**src/rtl/pifo_buffer_writer.sv**
```systemverilog
// Per-queue packet buffer write stage: stores beats contiguously in a circular chunk buffer,
// tracks free space, and pushes one PIFO entry per completed packet.
module pifo_buffer_writer #(
    parameter int unsigned C_S_AXIS_DATA_WIDTH  = 256,
    parameter int unsigned C_S_AXIS_TUSER_WIDTH = 128,
    parameter int unsigned ADDR_WIDTH           = 12,
    parameter int unsigned RANK_WIDTH           = 19,
    parameter int unsigned RANK_POS             = 48,
    parameter int unsigned AF_THRESH            = 48
) (
    input  logic                                 axis_aclk,
    input  logic                                 axis_reset,
    input  logic [C_S_AXIS_DATA_WIDTH-1:0]       s_axis_tdata,
    input  logic [C_S_AXIS_TUSER_WIDTH-1:0]      s_axis_tuser,
    input  logic                                 s_axis_tvalid,
    input  logic                                 s_axis_tready,
    input  logic                                 s_axis_tlast,
    input  logic                                 ctl_buffer_wr_en,
    input  logic                                 ctl_pifo_in_en,
    input  logic                                 s_free_valid,
    input  logic [ADDR_WIDTH:0]                  s_free_len,
    input  logic                                 pifo_full,
    output logic                                 m_buf_wr_en,
    output logic [ADDR_WIDTH-1:0]                m_buf_wr_addr,
    output logic [C_S_AXIS_DATA_WIDTH:0]         m_buf_wr_data,
    output logic                                 m_pifo_push,
    output logic [RANK_WIDTH+ADDR_WIDTH:0]       m_pifo_data,
    output logic                                 buffer_almost_full,
    output logic [15:0]                          drop_count
);

    localparam int unsigned CntW  = ADDR_WIDTH + 1;
    localparam int unsigned Depth = 2 ** ADDR_WIDTH;

    typedef enum logic [1:0] {StIdle, StWrite, StTrunc} state_e;

    state_e                          state_q, state_d;
    logic [ADDR_WIDTH-1:0]           wr_ptr_q, wr_ptr_d;
    logic [ADDR_WIDTH-1:0]           rd_ptr_q, rd_ptr_d;
    logic [ADDR_WIDTH-1:0]           start_addr_q, start_addr_d;
    logic [RANK_WIDTH-1:0]           rank_q, rank_d;
    logic [CntW-1:0]                 free_cnt_q, free_cnt_d;
    logic [CntW-1:0]                 pkt_cnt_q, pkt_cnt_d;
    logic                            pending_q, pending_d;
    logic [15:0]                     drop_q, drop_d;
    logic                            wr_en_q, wr_en_d;
    logic [ADDR_WIDTH-1:0]           wr_addr_q, wr_addr_d;
    logic [C_S_AXIS_DATA_WIDTH:0]    wr_data_q, wr_data_d;
    logic                            push_q, push_d;
    logic [RANK_WIDTH+ADDR_WIDTH:0]  pifo_data_q, pifo_data_d;
    logic                            af_q, af_d;

    logic                            acc;
    logic                            wr_beat;
    logic                            drop_inc;
    logic [CntW-1:0]                 restore;
    logic [CntW-1:0]                 release_len;
    logic [CntW+1:0]                 free_sum;

    always_comb begin
        acc          = ctl_buffer_wr_en & s_axis_tvalid & s_axis_tready;
        state_d      = state_q;
        wr_ptr_d     = wr_ptr_q;
        start_addr_d = start_addr_q;
        rank_d       = rank_q;
        pkt_cnt_d    = pkt_cnt_q;
        pending_d    = pending_q;
        wr_en_d      = 1'b0;
        wr_addr_d    = wr_addr_q;
        wr_data_d    = wr_data_q;
        push_d       = 1'b0;
        pifo_data_d  = pifo_data_q;
        wr_beat      = 1'b0;
        drop_inc     = 1'b0;
        restore      = '0;

        if (pending_q && !pifo_full) begin
            push_d    = 1'b1;
            pending_d = 1'b0;
        end

        unique case (state_q)
            StIdle: begin
                if (ctl_pifo_in_en) begin
                    rank_d       = s_axis_tuser[RANK_POS +: RANK_WIDTH];
                    start_addr_d = wr_ptr_q;
                    pkt_cnt_d    = '0;
                    state_d      = StWrite;
                end
            end
            StWrite: begin
                if (acc && free_cnt_q != '0) begin
                    wr_beat   = 1'b1;
                    wr_en_d   = 1'b1;
                    wr_addr_d = wr_ptr_q;
                    wr_data_d = {s_axis_tlast, s_axis_tdata};
                    wr_ptr_d  = wr_ptr_q + ADDR_WIDTH'(1);
                    pkt_cnt_d = pkt_cnt_q + CntW'(1);
                    if (s_axis_tlast) begin
                        pifo_data_d = {1'b1, rank_q, start_addr_q};
                        if (pifo_full) pending_d = 1'b1;
                        else           push_d    = 1'b1;
                        state_d = StIdle;
                    end
                end else if (acc) begin
                    // Out of space: give back everything this packet consumed.
                    wr_ptr_d = start_addr_q;
                    restore  = pkt_cnt_q;
                    if (s_axis_tlast) begin
                        drop_inc = 1'b1;
                        state_d  = StIdle;
                    end else begin
                        state_d  = StTrunc;
                    end
                end
            end
            StTrunc: begin
                if (acc && s_axis_tlast) begin
                    drop_inc = 1'b1;
                    state_d  = StIdle;
                end
            end
            default: state_d = StIdle;
        endcase

        drop_d = (drop_inc && drop_q != 16'hFFFF) ? drop_q + 16'd1 : drop_q;

        release_len = s_free_valid ? s_free_len : '0;
        rd_ptr_d    = rd_ptr_q + release_len[ADDR_WIDTH-1:0];
        free_sum    = {2'b00, free_cnt_q} + {2'b00, restore} + {2'b00, release_len}
                      - (CntW+2)'(wr_beat);
        free_cnt_d  = (free_sum > (CntW+2)'(Depth)) ? CntW'(Depth) : free_sum[CntW-1:0];

        af_d = (free_cnt_d < CntW'(AF_THRESH)) | pending_d | (state_d == StTrunc);
    end

    always_ff @(posedge axis_aclk or posedge axis_reset) begin
        if (axis_reset) begin
            state_q      <= StIdle;
            wr_ptr_q     <= '0;
            rd_ptr_q     <= '0;
            start_addr_q <= '0;
            rank_q       <= '0;
            free_cnt_q   <= CntW'(Depth);
            pkt_cnt_q    <= '0;
            pending_q    <= 1'b0;
            drop_q       <= '0;
            wr_en_q      <= 1'b0;
            wr_addr_q    <= '0;
            wr_data_q    <= '0;
            push_q       <= 1'b0;
            pifo_data_q  <= '0;
            af_q         <= 1'b0;
        end else begin
            state_q      <= state_d;
            wr_ptr_q     <= wr_ptr_d;
            rd_ptr_q     <= rd_ptr_d;
            start_addr_q <= start_addr_d;
            rank_q       <= rank_d;
            free_cnt_q   <= free_cnt_d;
            pkt_cnt_q    <= pkt_cnt_d;
            pending_q    <= pending_d;
            drop_q       <= drop_d;
            wr_en_q      <= wr_en_d;
            wr_addr_q    <= wr_addr_d;
            wr_data_q    <= wr_data_d;
            push_q       <= push_d;
            pifo_data_q  <= pifo_data_d;
            af_q         <= af_d;
        end
    end

    assign m_buf_wr_en        = wr_en_q;
    assign m_buf_wr_addr      = wr_addr_q;
    assign m_buf_wr_data      = wr_data_q;
    assign m_pifo_push        = push_q;
    assign m_pifo_data        = pifo_data_q;
    assign buffer_almost_full = af_q;
    assign drop_count         = drop_q;

endmodule

```
**config.mk**
```make
export PLATFORM = asap7
export DESIGN_NAME = pifo_buffer_writer
export DESIGN_NICKNAME = d
export VERILOG_FILES = /design/src/rtl/pifo_buffer_writer.sv
export SDC_FILE = /design/constraint.sdc
export NUM_CORES = 1
export LEC_CHECK = 0
export ABC_AREA = 1
export ABC_CLOCK_PERIOD_IN_PS = 2940
export BUFFER_PORTS_ARGS = -buffer_cell BUFx2_ASAP7_75t_R
export CAP_MARGIN = 20
export CORE_AREA = 1 1 23.7 23.9
export CORNER = TC
export CTS_CLUSTER_DIAMETER = 30
export CTS_CLUSTER_SIZE = 12
export DETAILED_ROUTE_END_ITERATION = 8
export DIE_AREA = 0 0 24.7 24.9
export PLACE_DENSITY = 0.92
export SLEW_MARGIN = 40
export SYNTH_ARGS = -nofsm -noshare
export SYNTH_HDL_FRONTEND = slang
export SYNTH_SLANG_ARGS = --single-unit
```
**constraint.sdc**
```tcl
# times in ps, capacitances in fF
create_clock -name axis_aclk -period 2940 [get_ports axis_aclk]
set_input_delay 0 -clock axis_aclk [delete_from_list [all_inputs] [get_ports axis_aclk]]
set_output_delay 0 -clock axis_aclk [all_outputs]
set_load 1 [all_outputs]
```
==> results by group, run 1 <==
Worst hold path
  • Hold Path Stages: 6
  • Worst Min Path Start: s_axis_tdata[46]
  • Hold Crit Class: in -> reg
  • Hold EP: m_buf_wr_data[46]$_DFFE_PP0P_

Worst setup path
  • Slowest CP cell: FAx1
  • WP data arrival: 802 ps
  • Worst Path Class, Setup: reg -> reg
  • Worst setup EP type: register
  • CP max FO: 12
  • Startpoint Class: register
  • Buf+Inv Stages, Crit Path: 2
  • Reg2reg path depth: 22
  • Top delay family on crit path: simple AND/OR/NAND/NOR gates
  • Crit-path cells: NAND2x1, NOR2x1, NAND2x1, NOR2x1, NAND2x2, OA21x2, INVx1, FAx1, NAND2x1, FAx1, INVx1, NAND3x1, NOR2x1, OAI21x1, NOR2x1, NAND3x1, NOR2x1, NAND2x1, AOI21x1, AOI21x1, NAND2x1, OAI21x1
  • Worst path max stage delay: between 80 and 90 ps
  • CP required: between 3000 and 4000 ps
  • CP Depth: 22
  • Reg2Reg Launch Point: free_cnt_q[10]$_DFF_PP0_
  • R2R Path End: buffer_almost_full$_DFF_PP0_
  • Reg-to-reg slack, setup: between 2000 and 2500 ps

Clocking
  • Post-CTS sizing: 0
  • CTS buffer count: 38
  • Clock transition at path regs: 17 ps
  • CTS tree: done
  • # clock sinks: 392
  • Worst skew pair latency: 93 ps
  • Root Buffer Master: BUFx8
  • Max Buffers Root-to-Sink: 3
  • H-tree levels: 2

Power and ir drop
  • Int Pwr: 0.000590 W
  • Pwr dens: between 2000 and 2500 nW/um2
  • Sw Share: 0.397
  • Combinational share of power: 0.506
  • Sequential power share: 0.341
  • Switch Pwr: 0.000389 W
  • Clock network power share: 0.154
  • Leakage: 324 nW
  • Worst IR Drop VDD: about 870 uV

STA
  • Worst slew margin: 0.375
  • Final worst slack: 2209 ps
  • Final Skew: 9.39 ps
  • Period minus WS final: between 700 and 800 ps
  • Fmax: around 1400 MHz
  • RSZ-0062 raised after global routing: false
  • Setup violators final: 0
  • Final period utilization: 0.249
  • Slew Viols, Final: 0
  • Measured slew at the worst slew-check pin: 200 ps
  • Final hold vios: 0
  • Setup TNS Final: 0 ps

Placement
  • Pre-CTS setup slack: 2213 ps
  • Detailed-placement wirelength estimate: 5180 um
  • Routability cong.: roughly 0.64
  • Area after DPL: 333 um2
  • Port Buf Inserts: 616

Cells and area
  • FILL cells: 1,207
  • Final #Nets: 4,599
  • Synthesis-to-layout area growth: 65.8%
  • Area of the multi-input gates: 95.3 um2
  • Register Area: 149 um2
  • Design area: 443 um2
  • Number of diodes: 0
  • Share of cells above drive strength 1: 0.499

Floorplanning
  • Core area: around 500 um2
  • Die Span X: 24.7 um
  • Row count: 84
  • Die area: 615 um2
  • Initial core utilization: 0.521
  • Io pins: 726
  • Die Ht: about 25 um

Logic synthesis
  • Yosys top cell by area: DFFASRHQNx1
  • Post-synthesis sequential area ratio: 0.556
  • Async SR Flop Fraction: 1.00
  • Synth warn: 1
  • Synth unique cells: 33
  • Top cell type's share of synthesized area: 0.556
  • Cell area after synthesis: 267 um2
  • Post-synthesis register bit count: around 400
  • Post-synthesis cell count: 1,880
  • Top post-synthesis cells by area: DFFASRHQNx1 (56%), NOR2x1 (13%), AO21x1 (12%), INVx1 (6.5%), NAND2x1 (2.2%)
  • Avg Cell Area, Syn: between 0.1 and 0.15 um2
  • Top FF cell, synth: DFFASRHQNx1

Run
  • Max Cap Viol: 0

Routing
  • WL M2: roughly 2900 um
  • Final ANT Viol Nets: 0
  • M3 WL: just over 6000 um
  • Drt drc: 0
  • Routed length on M4: 3210 um
  • First-pass detailed-route iteration total: 5
  • Via count: 32,713
  • Iter 0 DRT Violations: 1,206
  • DR vias/cell: 7.52
  • Top metal layer carrying routed signals: M7
  • Total detailed-routing wirelength: between 10,000 and 15,000 um
  • WL/cell: 3.14 um

Global routing
  • Largest net degree at the start of global routing: 154
  • Gr usage total: 0.180
  • First-pass GRT wire length: ~14,000 um
  • Total gr overflow: 0
  • Vias in the first global route: 23,354

Run status
  • Run status: finished, final reports clean
==> worst max-delay path by stage <==
stage / startpoint / end / slack [ps]
after global placement: free_cnt_q[10]$_DFF_PP0_ / free_cnt_q[0]$_DFF_PP0_ / 2232
after floorplan: axis_reset / free_cnt_q[12]$_DFF_PP1_ / 1454
final: free_cnt_q[10]$_DFF_PP0_ / buffer_almost_full$_DFF_PP0_ / 2209
after CTS: free_cnt_q[10]$_DFF_PP0_ / buffer_almost_full$_DFF_PP0_ / 2211
after detailed placement: free_cnt_q[10]$_DFF_PP0_ / buffer_almost_full$_DFF_PP0_ / 2213
after global routing: free_cnt_q[11]$_DFF_PP0_ / buffer_almost_full$_DFF_PP0_ / 2173
==> power groups by stage <==
stage               clock, W  combinational [W]  sequential, W
floorplan                  0           0.000250       0.000311
global placement           0           0.000346       0.000313
detailed placement         0           0.000355       0.000315
CTS                 0.000144           0.000410       0.000314
global route        0.000152           0.000501       0.000332
finish              0.000150           0.000495       0.000334
==> cells in the final DEF (no fill, tap or decap), types with 25 or more instances in the layout <==
master and count:
INVx1 395, AO21x1 357, AOI21x1 28, DFFASRHQNx1 392
NOR2x1 387, NAND2x1 68, BUFx16f 46, BUFx2 1916
XOR2x2 25, TIEHIx1 392, OA21x2 25
==> layer usage <==
metal | vias to the layer above | global-route usage
M2 | 15631 | 0.347
M3 | 5790 | 0.377
M5 | 131 | 0.0700
M4 | 1321 | 0.0861
M1 | 9832 | -
M6 | 8 | 0.00640
M7 | - | 0.00575
==> stage by stage <==
stage               total power (W)  hold slack, ps  std cells  utilization
floorplan                  0.000561           -5.39       2271            -
global placement           0.000659            13.9       2987        0.642
detailed placement         0.000670            13.9       2997        0.649
CTS                        0.000868           -72.5       3648        0.759
global route               0.000985          -0.683       4348        0.863
finish                     0.000979            1.49       4348        0.863
==> tightest hold or removal path, delay by kind of cell <==
kind / cells / cell delay [ps]
buffers and inverters: 5 / 91
AO/OA/AOI/OAI: 1 / 20
==> registers in the layout, summed over array words and instances, names as in the netlist <==
signal / flops
m_buf_wr_data: 257
m_pifo_data: 32
rank_q: 19
drop_count: 16
free_cnt_q: 13
pkt_cnt_q: 13
m_buf_wr_addr: 12
start_addr_q: 12
wr_ptr_q: 12
state_q: 2
buffer_almost_full: 1
m_buf_wr_en: 1
m_pifo_push: 1
pending_q: 1
==> cells in the mapped netlist (3+ instances only) <==
cell,instances
INVx1,396
AND2x2,24
BUFx2,77
INVx2,3
AOI21x1,28
NOR2x1,387
OAI21x1,18
OR2x2,3
OA21x2,25
FAx1,14
OR4x1,5
NAND2x1,68
NAND3x1,5
XNOR2x2,7
AO22x1,5
OR3x1,7
DFFASRHQNx1,392
AO21x1,357
XOR2x2,25
AND3x1,18
==> cell families after synthesis <==
group / share of synthesized area
buffers and inverters: 0.0873
DFF: 0.556
and+or+nand+nor: 0.174
AOI/OAI and AO/OA: 0.152
xor gates and xnor gates: 0.0192
adders and majority gates: 0.0117
other: 0.000164
==> area by class of cell <==
class                   count  area share
tie cells                 392      0.0387
clock inverters             2    0.000494
inverters                 399      0.0396
repair buffers           1947       0.333
well taps                 168      0.0111
multi-input cells        1009       0.215
clock buffers              39      0.0266
flip-flops and latches    392       0.335
==> repair_timing <==
item | CTS | global route
setup endpoints to repair | 0 | 0
setup buffers | 0 | 0
hold endpoints to repair | 394 | 381
hold buffers | 610 | 690
No activity file was read; power rests on OpenSTA's default activity.
==> inputs of run 2 (changes only) <==
--- a/config.mk
+++ b/config.mk
@@ -6,16 +6,15 @@
 export NUM_CORES = 1
 export LEC_CHECK = 0
 export ABC_AREA = 1
-export ABC_CLOCK_PERIOD_IN_PS = 2940
+export ABC_CLOCK_PERIOD_IN_PS = 710
 export BUFFER_PORTS_ARGS = -buffer_cell BUFx2_ASAP7_75t_R
 export CAP_MARGIN = 20
-export CORE_AREA = 1 1 23.7 23.9
+export CORE_UTILIZATION = 52
 export CORNER = TC
 export CTS_CLUSTER_DIAMETER = 30
 export CTS_CLUSTER_SIZE = 12
 export DETAILED_ROUTE_END_ITERATION = 8
-export DIE_AREA = 0 0 24.7 24.9
-export PLACE_DENSITY = 0.92
+export PLACE_DENSITY = 0.91
 export SLEW_MARGIN = 40
 export SYNTH_ARGS = -nofsm -noshare
 export SYNTH_HDL_FRONTEND = slang
==> constraint.sdc (replaced) <==
# times in ps, capacitances in fF
create_clock -name axis_aclk -period 710 [get_ports axis_aclk]
set_input_delay 0 -clock axis_aclk [delete_from_list [all_inputs] [get_ports axis_aclk]]
set_output_delay 0 -clock axis_aclk [all_outputs]
set_load 1 [all_outputs]
==> results by group, run 2 (same netlist as run 1, synthesis figures left out) <==
Routing
  • DR vias/cell: 7.57 (was 7.52)
  • Final ANT Viol Nets: 0 (unchanged)
  • WL/cell: 3.21 um (was 3.14 um)
  • Drt drc: 0 (unchanged)
  • Iter 0 DRT Violations: 1,100 (was 1,206)
  • Total detailed-routing wirelength: 14,100 um (was 13,700 um)
  • First-pass detailed-route iteration total: 6 (was 5)
  • Via count: 33,252 (was 32,713)
  • WL M2: 2860 um (was 2900 um)
  • Routed length on M4: 3260 um (was 3210 um)
  • M3 WL: 6420 um (was 6180 um)

Worst setup path
  • CP max FO: 12 (unchanged)
  • Startpoint Class: register (unchanged)
  • Crit-path cells: INVx1, NOR2x1, INVx2, NOR2x2, NAND2x2, OA21x2, INVx1, FAx1, NAND2x1, FAx1, INVx1, NAND3x1, NOR2x1, OAI21x1, NOR2x1, NAND3x1, NOR2x1, NAND2x1, AOI21x1, AOI21x1, NAND2x1, OAI21x1 (was NAND2x1, NOR2x1, NAND2x1, NOR2x1, NAND2x2, OA21x2, INVx1, FAx1, NAND2x1, FAx1, INVx1, NAND3x1, NOR2x1, OAI21x1, NOR2x1, NAND3x1, NOR2x1, NAND2x1, AOI21x1, AOI21x1, NAND2x1, OAI21x1)
  • CP Launch Point: state_q[1]$_DFF_PP0_ (was free_cnt_q[10]$_DFF_PP0_)
  • Reg2Reg Launch Point: state_q[1]$_DFF_PP0_ (was free_cnt_q[10]$_DFF_PP0_)
  • Top delay family on crit path: simple AND/OR/NAND/NOR gates (unchanged)
  • Critical path's most frequent cell: NOR2x1
  • Slowest CP cell: FAx1 (unchanged)
  • Worst Path Class, Setup: reg -> reg (unchanged)
  • Reg2reg path depth: 22 (unchanged)
  • WP data arrival: 762 ps (was 802 ps)
  • Reg-to-reg slack, setup: 21 ps (was 2209 ps)
  • Worst path max stage delay: 81 ps (about the same)
  • R2R Path End: buffer_almost_full$_DFF_PP0_ (unchanged)
  • Worst setup EP type: register (unchanged)
  • CP required: 783 ps (was 3011 ps)
  • Buf+Inv Stages, Crit Path: 4 (was 2)

Cells and area
  • Register Area: 149 um2 (unchanged)
  • Max FFs per register: 257 (unchanged)
  • Final Non-Filler Cells: 4,393 (was 4,348)
  • FILL cells: 1,003 (was 1,207)
  • Final #Nets: 4,645 (was 4,599)
  • Share of cells above drive strength 1: 0.504 (was 0.499)
  • Number of diodes: 0 (unchanged)
  • Synthesis-to-layout area growth: 67.3% (was 65.8%)
  • Area of the multi-input gates: 95.3 um2 (unchanged)
  • Most frequent cells in the layout: BUFx2 (1,958), INVx1 (395), DFFASRHQNx1 (392), TIEHIx1 (392), NOR2x1 (387) (was BUFx2 (1,916), INVx1 (395), DFFASRHQNx1 (392), TIEHIx1 (392), NOR2x1 (387))
  • Most common cell after layout, fill and taps aside: BUFx2 (unchanged)
  • Util after Layout: 0.882 (was 0.863)

Clocking
  • Root Buffer Master: BUFx8 (unchanged)
  • Post-CTS Setup Inserts: 0 (unchanged)
  • Clock transition at path regs: 13 ps (was 17 ps)
  • Worst skew pair latency: 98 ps (was 93 ps)
  • Max Buffers Root-to-Sink: 3 (unchanged)
  • CTS buffer count: 38 (unchanged)
  • # clock sinks: 392 (unchanged)
  • CTS tree: done (unchanged)
  • Post-CTS sizing: 0 (unchanged)
  • H-tree levels: 2 (unchanged)

Global routing
  • First-pass GRT wire length: 13,700 um (was 13,800 um)
  • Largest net degree at the start of global routing: 175 (was 154)
  • Total gr overflow: 0 (unchanged)
  • Vias in the first global route: 23,265 (was 23,354)
  • Gr usage total: 0.181 (was 0.180)

STA
  • Final period utilization: 0.970 (was 0.249)
  • Smallest hold slack: -17.4 ps (was 1.49 ps)
  • Setup TNS Final: 0 ps (unchanged)
  • Final hold vios: 26 (was 0)
  • Final Skew: 12.7 ps (was 9.39 ps)
  • Period minus WS final: 689 ps (was 731 ps)
  • Setup violators final: 0 (unchanged)
  • Fmax: 1450 MHz (was 1370 MHz)
  • Slew Viols, Final: 0 (unchanged)
  • Worst slew margin: 0.416 (was 0.375)
  • Measured slew at the worst slew-check pin: 187 ps (was 200 ps)

Run
  • Max Cap Viol: 0 (unchanged)

Power and ir drop
  • Leakage: 329 nW (was 324 nW)
  • Total power: 0.00409 W (was 0.000979 W)
  • Clock network power share: 0.154 (about the same)
  • Worst IR Drop VDD: 4720 uV (was 868 uV)
  • Sequential power share: 0.339 (was 0.341)
  • Sw Share: 0.403 (was 0.397)
  • Int Pwr: 0.00244 W (was 0.000590 W)
  • Switch Pwr: 0.00165 W (was 0.000389 W)
  • Combinational share of power: 0.507 (was 0.506)
  • Pwr dens: 9140 nW/um2 (was 2210 nW/um2)

Floorplanning
  • Io pins: 726 (unchanged)
  • Core area: 507 um2 (was 513 um2)
  • Die Ht: 24.7 um (was 24.9 um)
  • Initial core utilization: 0.527 (was 0.521)
  • Die area: 609 um2 (was 615 um2)
  • Row count: 83 (was 84)
  • Die Span X: 24.7 um (about the same)

Worst hold path
  • Worst Min Path Start: s_axis_tuser[62] (was s_axis_tdata[46])
  • Hold Path Stages: 5 (was 6)
  • Hold EP: rank_q[14]$_DFFE_PP0P_ (was m_buf_wr_data[46]$_DFFE_PP0P_)
  • Hold Crit Class: in -> reg (unchanged)

Placement
  • Detailed-placement wirelength estimate: 5210 um (was 5180 um)
  • DP Cell Count: 2,999 (was 2,997)
  • Routability cong.: 0.639 (about the same)
  • Port Buf Inserts: 616 (unchanged)

Run status
  • Run status: finished, violations left (was finished, final reports clean)
  • Failing checks: hold timing
==> run 2: area by class of cell <==
class                   count  area share
clock buffers              38      0.0256
tie cells                 392      0.0383
clock inverters             4     0.00166
repair buffers           1993       0.339
well taps                 166      0.0108
multi-input cells        1009       0.213
flip-flops and latches    392       0.332
inverters                 399      0.0394
==> run 2: how the worst max path moves through the flow <==
stage | endpoint | slack (ps) | cells past startpoint
2_1_floorplan | buffer_almost_full$_DFF_PP0_ | 30 | 24
3_3_place_gp | free_cnt_q[0]$_DFF_PP0_ | 61 | 20
3_5_place_dp | free_cnt_q[0]$_DFF_PP0_ | 41 | 20
4_1_cts | buffer_almost_full$_DFF_PP0_ | 42 | 22
5_1_grt | buffer_almost_full$_DFF_PP0_ | -6 | 22
6_report | buffer_almost_full$_DFF_PP0_ | 21 | 22
==> run 2: power groups by stage <==
stage / combinational [W] / sequential (W) / clock, W
after floorplan: 0.00103 / 0.00128 / 0
after global placement: 0.00144 / 0.00130 / 0
after detailed placement: 0.00148 / 0.00130 / 0
after CTS: 0.00170 / 0.00130 / 0.000597
after global routing: 0.00210 / 0.00138 / 0.000634
final: 0.00207 / 0.00139 / 0.000628
==> run 2: repair_timing <==
action / CTS / global route
hold buffers: 609 / 733
setup endpoints to repair: 0 / 0
endpoints found under the hold margin: 450 / 392
==> run 2: tightest hold or removal path, cell delays in order <==
cell	delay [ps]
BUFx2	15
BUFx2	18
BUFx2	18
AO21x1	20
BUFx2	18
==> run 2: metrics by stage <==
stage | cell area (um2) | worst slack, ps
finish | 447 | 21.2
global route | 447 | -6.23
CTS | 390 | 42.5
detailed placement | 333 | 40.7
global placement | 330 | 61.2
floorplan | 284 | 29.8
==> run 2: layer usage <==
| metal | part of all wire | up-vias | GRT usage |
|---|---|---|---|
| M1 | - | 9925 | - |
| M6 | 0.0074 | 8 | 0.000202 |
| M3 | 0.46 | 5786 | 0.386 |
| M2 | 0.20 | 15875 | 0.333 |
| M5 | 0.10 | 187 | 0.0795 |
| M7 | 0.00043 | - | 0.00292 |
| M4 | 0.23 | 1471 | 0.0897 |
==> inputs of run 3 (changes only) <==
--- a/config.mk
+++ b/config.mk
@@ -11,10 +11,12 @@
 export CAP_MARGIN = 20
 export CORE_UTILIZATION = 52
 export CORNER = TC
+export CTS_BUF_LIST = BUFx16f_ASAP7_75t_R
 export CTS_CLUSTER_DIAMETER = 30
 export CTS_CLUSTER_SIZE = 12
 export DETAILED_ROUTE_END_ITERATION = 8
 export PLACE_DENSITY = 0.91
+export SETUP_SLACK_MARGIN = 30.0
 export SLEW_MARGIN = 40
 export SYNTH_ARGS = -nofsm -noshare
 export SYNTH_HDL_FRONTEND = slang
==> results by group, run 3 (same netlist as run 1, synthesis figures left out) <==
STA
  • Setup violators final: 0 (unchanged)
  • Worst slew margin: 0.270 (was 0.416)
  • Period minus WS final: 655 ps (was 689 ps)
  • Slew Viols, Final: 0 (unchanged)
  • RSZ-0062 raised after global routing: true
  • Fmax: 1530 MHz (was 1450 MHz)
  • Final Skew: 9.92 ps (was 12.7 ps)
  • Final worst slack: 55.2 ps (was 21.2 ps)
  • Setup TNS Final: 0 ps (unchanged)
  • Final hold vios: 5 (was 26)
  • Measured slew at the worst slew-check pin: 234 ps (was 187 ps)
  • Smallest hold slack: -2.08 ps (was -17.4 ps)
  • Final period utilization: 0.922 (was 0.970)

Routing
  • Drt drc: 0 (unchanged)
  • Via count: 29,841 (was 33,252)
  • WL/cell: 3.13 um (was 3.21 um)
  • Iter 0 DRT Violations: 893 (was 1,100)
  • First-pass detailed-route iteration total: 5 (was 6)
  • DR vias/cell: 7.38 (was 7.57)
  • Final ANT Viol Nets: 0 (unchanged)
  • Total detailed-routing wirelength: 12,600 um (was 14,100 um)

Run status
  • Run status: finished, violations left (unchanged)
  • Failing checks: hold timing (unchanged)

Run
  • Max Cap Viol: 0 (unchanged)

Placement
  • Routability cong.: 0.635 (was 0.639)
  • Port Buf Inserts: 616 (unchanged)
  • Pre-CTS setup slack: 49.8 ps (was 40.7 ps)
  • Detailed-placement wirelength estimate: 5310 um (was 5210 um)

Cells and area
  • Share of cells above drive strength 1: 0.459 (was 0.504)
  • Max FFs per register: 257 (unchanged)
  • Number of diodes: 0 (unchanged)
  • Synthesis-to-layout area growth: 57.5% (was 67.3%)
  • FILL cells: 1,380 (was 1,003)
  • Most common cell after layout, fill and taps aside: BUFx2 (unchanged)
  • Final #Nets: 4,294 (was 4,645)
  • Most frequent cells in the layout: BUFx2 (1,613), INVx1 (395), DFFASRHQNx1 (392), TIEHIx1 (392), NOR2x1 (387) (was BUFx2 (1,958), INVx1 (395), DFFASRHQNx1 (392), TIEHIx1 (392), NOR2x1 (387))

Floorplanning
  • Row count: 83 (unchanged)
  • Die area: 609 um2 (unchanged)
  • Core area: 507 um2 (unchanged)
  • Initial core utilization: 0.527 (unchanged)
  • Die Span X: 24.7 um (unchanged)
  • Die Ht: 24.7 um (unchanged)
  • Io pins: 726 (unchanged)

Global routing
  • Total gr overflow: 0 (unchanged)
  • Vias in the first global route: 23,123 (was 23,265)
  • Gr usage total: 0.182 (was 0.181)
  • First-pass GRT wire length: 13,800 um (was 13,700 um)
  • Largest net degree at the start of global routing: 171 (was 175)

Clocking
  • # clock sinks: 392 (unchanged)
  • Post-CTS sizing: 0 (unchanged)
  • CTS tree: done (unchanged)
  • Root Buffer Master: BUFx16f (was BUFx8)
  • H-tree levels: 2 (unchanged)
  • Worst skew pair latency: 78 ps (was 98 ps)
  • Max Buffers Root-to-Sink: 3 (unchanged)
  • Clock transition at path regs: 14 ps (was 13 ps)
  • CTS buffer count: 38 (unchanged)

Worst setup path
  • Worst setup EP type: register (unchanged)
  • Worst Path Class, Setup: reg -> reg (unchanged)
  • CP max FO: 12 (unchanged)
  • WP data arrival: 712 ps (was 762 ps)
  • Crit-path cells: INVx1, NOR2x1, INVx2, NOR2x2, NAND2x2, OA21x2, INVx1, FAx1, NAND2x1, FAx1, INVx1, NAND3x1, NOR2x1, OAI21x1, NOR2x1, NAND3x1, NOR2x1, NAND2x1, AOI21x1, AOI21x1, NAND2x1, OAI21x1 (unchanged)
  • Slowest CP cell: FAx1 (unchanged)
  • Top delay family on crit path: simple AND/OR/NAND/NOR gates (unchanged)
  • Critical path's most frequent cell: NOR2x1 (unchanged)
  • Worst path max stage delay: 81 ps (about the same)
  • Startpoint Class: register (unchanged)
  • CP required: 767 ps (was 783 ps)
  • Buf+Inv Stages, Crit Path: 4 (unchanged)

Power and ir drop
  • Worst IR Drop VDD: 5160 uV (was 4720 uV)
  • Pwr dens: 9560 nW/um2 (was 9140 nW/um2)
  • Leakage: 303 nW (was 329 nW)

Worst hold path
  • Hold Crit Class: in -> reg (unchanged)
-- run 3: cell count changes in the layout (fill, tap and decap cells not counted), sizes merged --
cell     change
BUF        -350
CKINVDC      -1
INV          -1
-- run 3: metal layers --
metal	global-route usage	up-vias	wire (um)
M1	-	9222	-
M2	0.338	14468	2670
M3	0.380	4892	5940
M4	0.0963	1130	2670
M5	0.0834	119	1240
M6	0.00132	10	87
M7	0.00374	-	22
-- run 3: what timing repair did --
item                                   4_1_cts  5_1_grt
setup buffers                                0        4
endpoints found under the hold margin      441      372
setup endpoints to repair                    0        3
hold buffers                               606      391
-- run 3: report_power, final --
group	switching (W)	internal (W)
sequential	0.000305	0.00107
clock	0.000274	0.000377
combinational	0.000998	0.00100
total	0.00158	0.00245
-- run 3: cell type report --
type | instances | area [um2] | area share
Tap cell | 166 | 4.84 | 0.0115
Inverter | 399 | 17.6 | 0.0419
Multi-Input combinational cell | 1009 | 95.3 | 0.226
Clock buffer | 39 | 12.5 | 0.0297
Clock inverter | 2 | 0.219 | 0.000519
Tie cell | 392 | 17.1 | 0.0407
Timing Repair Buffer | 1642 | 125 | 0.296
Sequential cell | 392 | 149 | 0.353
-- run 3: tightest hold or removal path: cells and delay by family --
kind            cells  cell delay (ps)
buf+inv             4               69
compound gates      1               20
-- run 3: path summary, 6_finish.rpt --
path,to,start,cells after the start,slack [ps]
setup reg to reg,buffer_almost_full$_DFF_PP0_,state_q[1]$_DFF_PP0_,22,55
min in group asynchronous,m_pifo_data[29]$_DFFE_PP0P_,axis_reset,6,11
setup / recovery,buffer_almost_full$_DFF_PP0_,state_q[1]$_DFF_PP0_,22,55
max in group asynchronous,m_buf_wr_data[179]$_DFFE_PP0P_,axis_reset,9,494
hold / removal,rank_q[8]$_DFFE_PP0P_,s_axis_tuser[56],5,-2
hold reg to reg,m_buf_wr_data[256]$_DFFE_PP0P_,m_buf_wr_data[256]$_DFFE_PP0P_,1,59
-- run 3: stage by stage --
step                      instances  utilization  power [W]  cell area [um2]
after floorplan                2271            -    0.00231              284
final                          4041        0.830    0.00402              421
after global routing           4041        0.830    0.00406              421
after global placement         2985        0.651    0.00274              330
after CTS                      3634        0.764    0.00362              387
after detailed placement       2987        0.652    0.00277              331
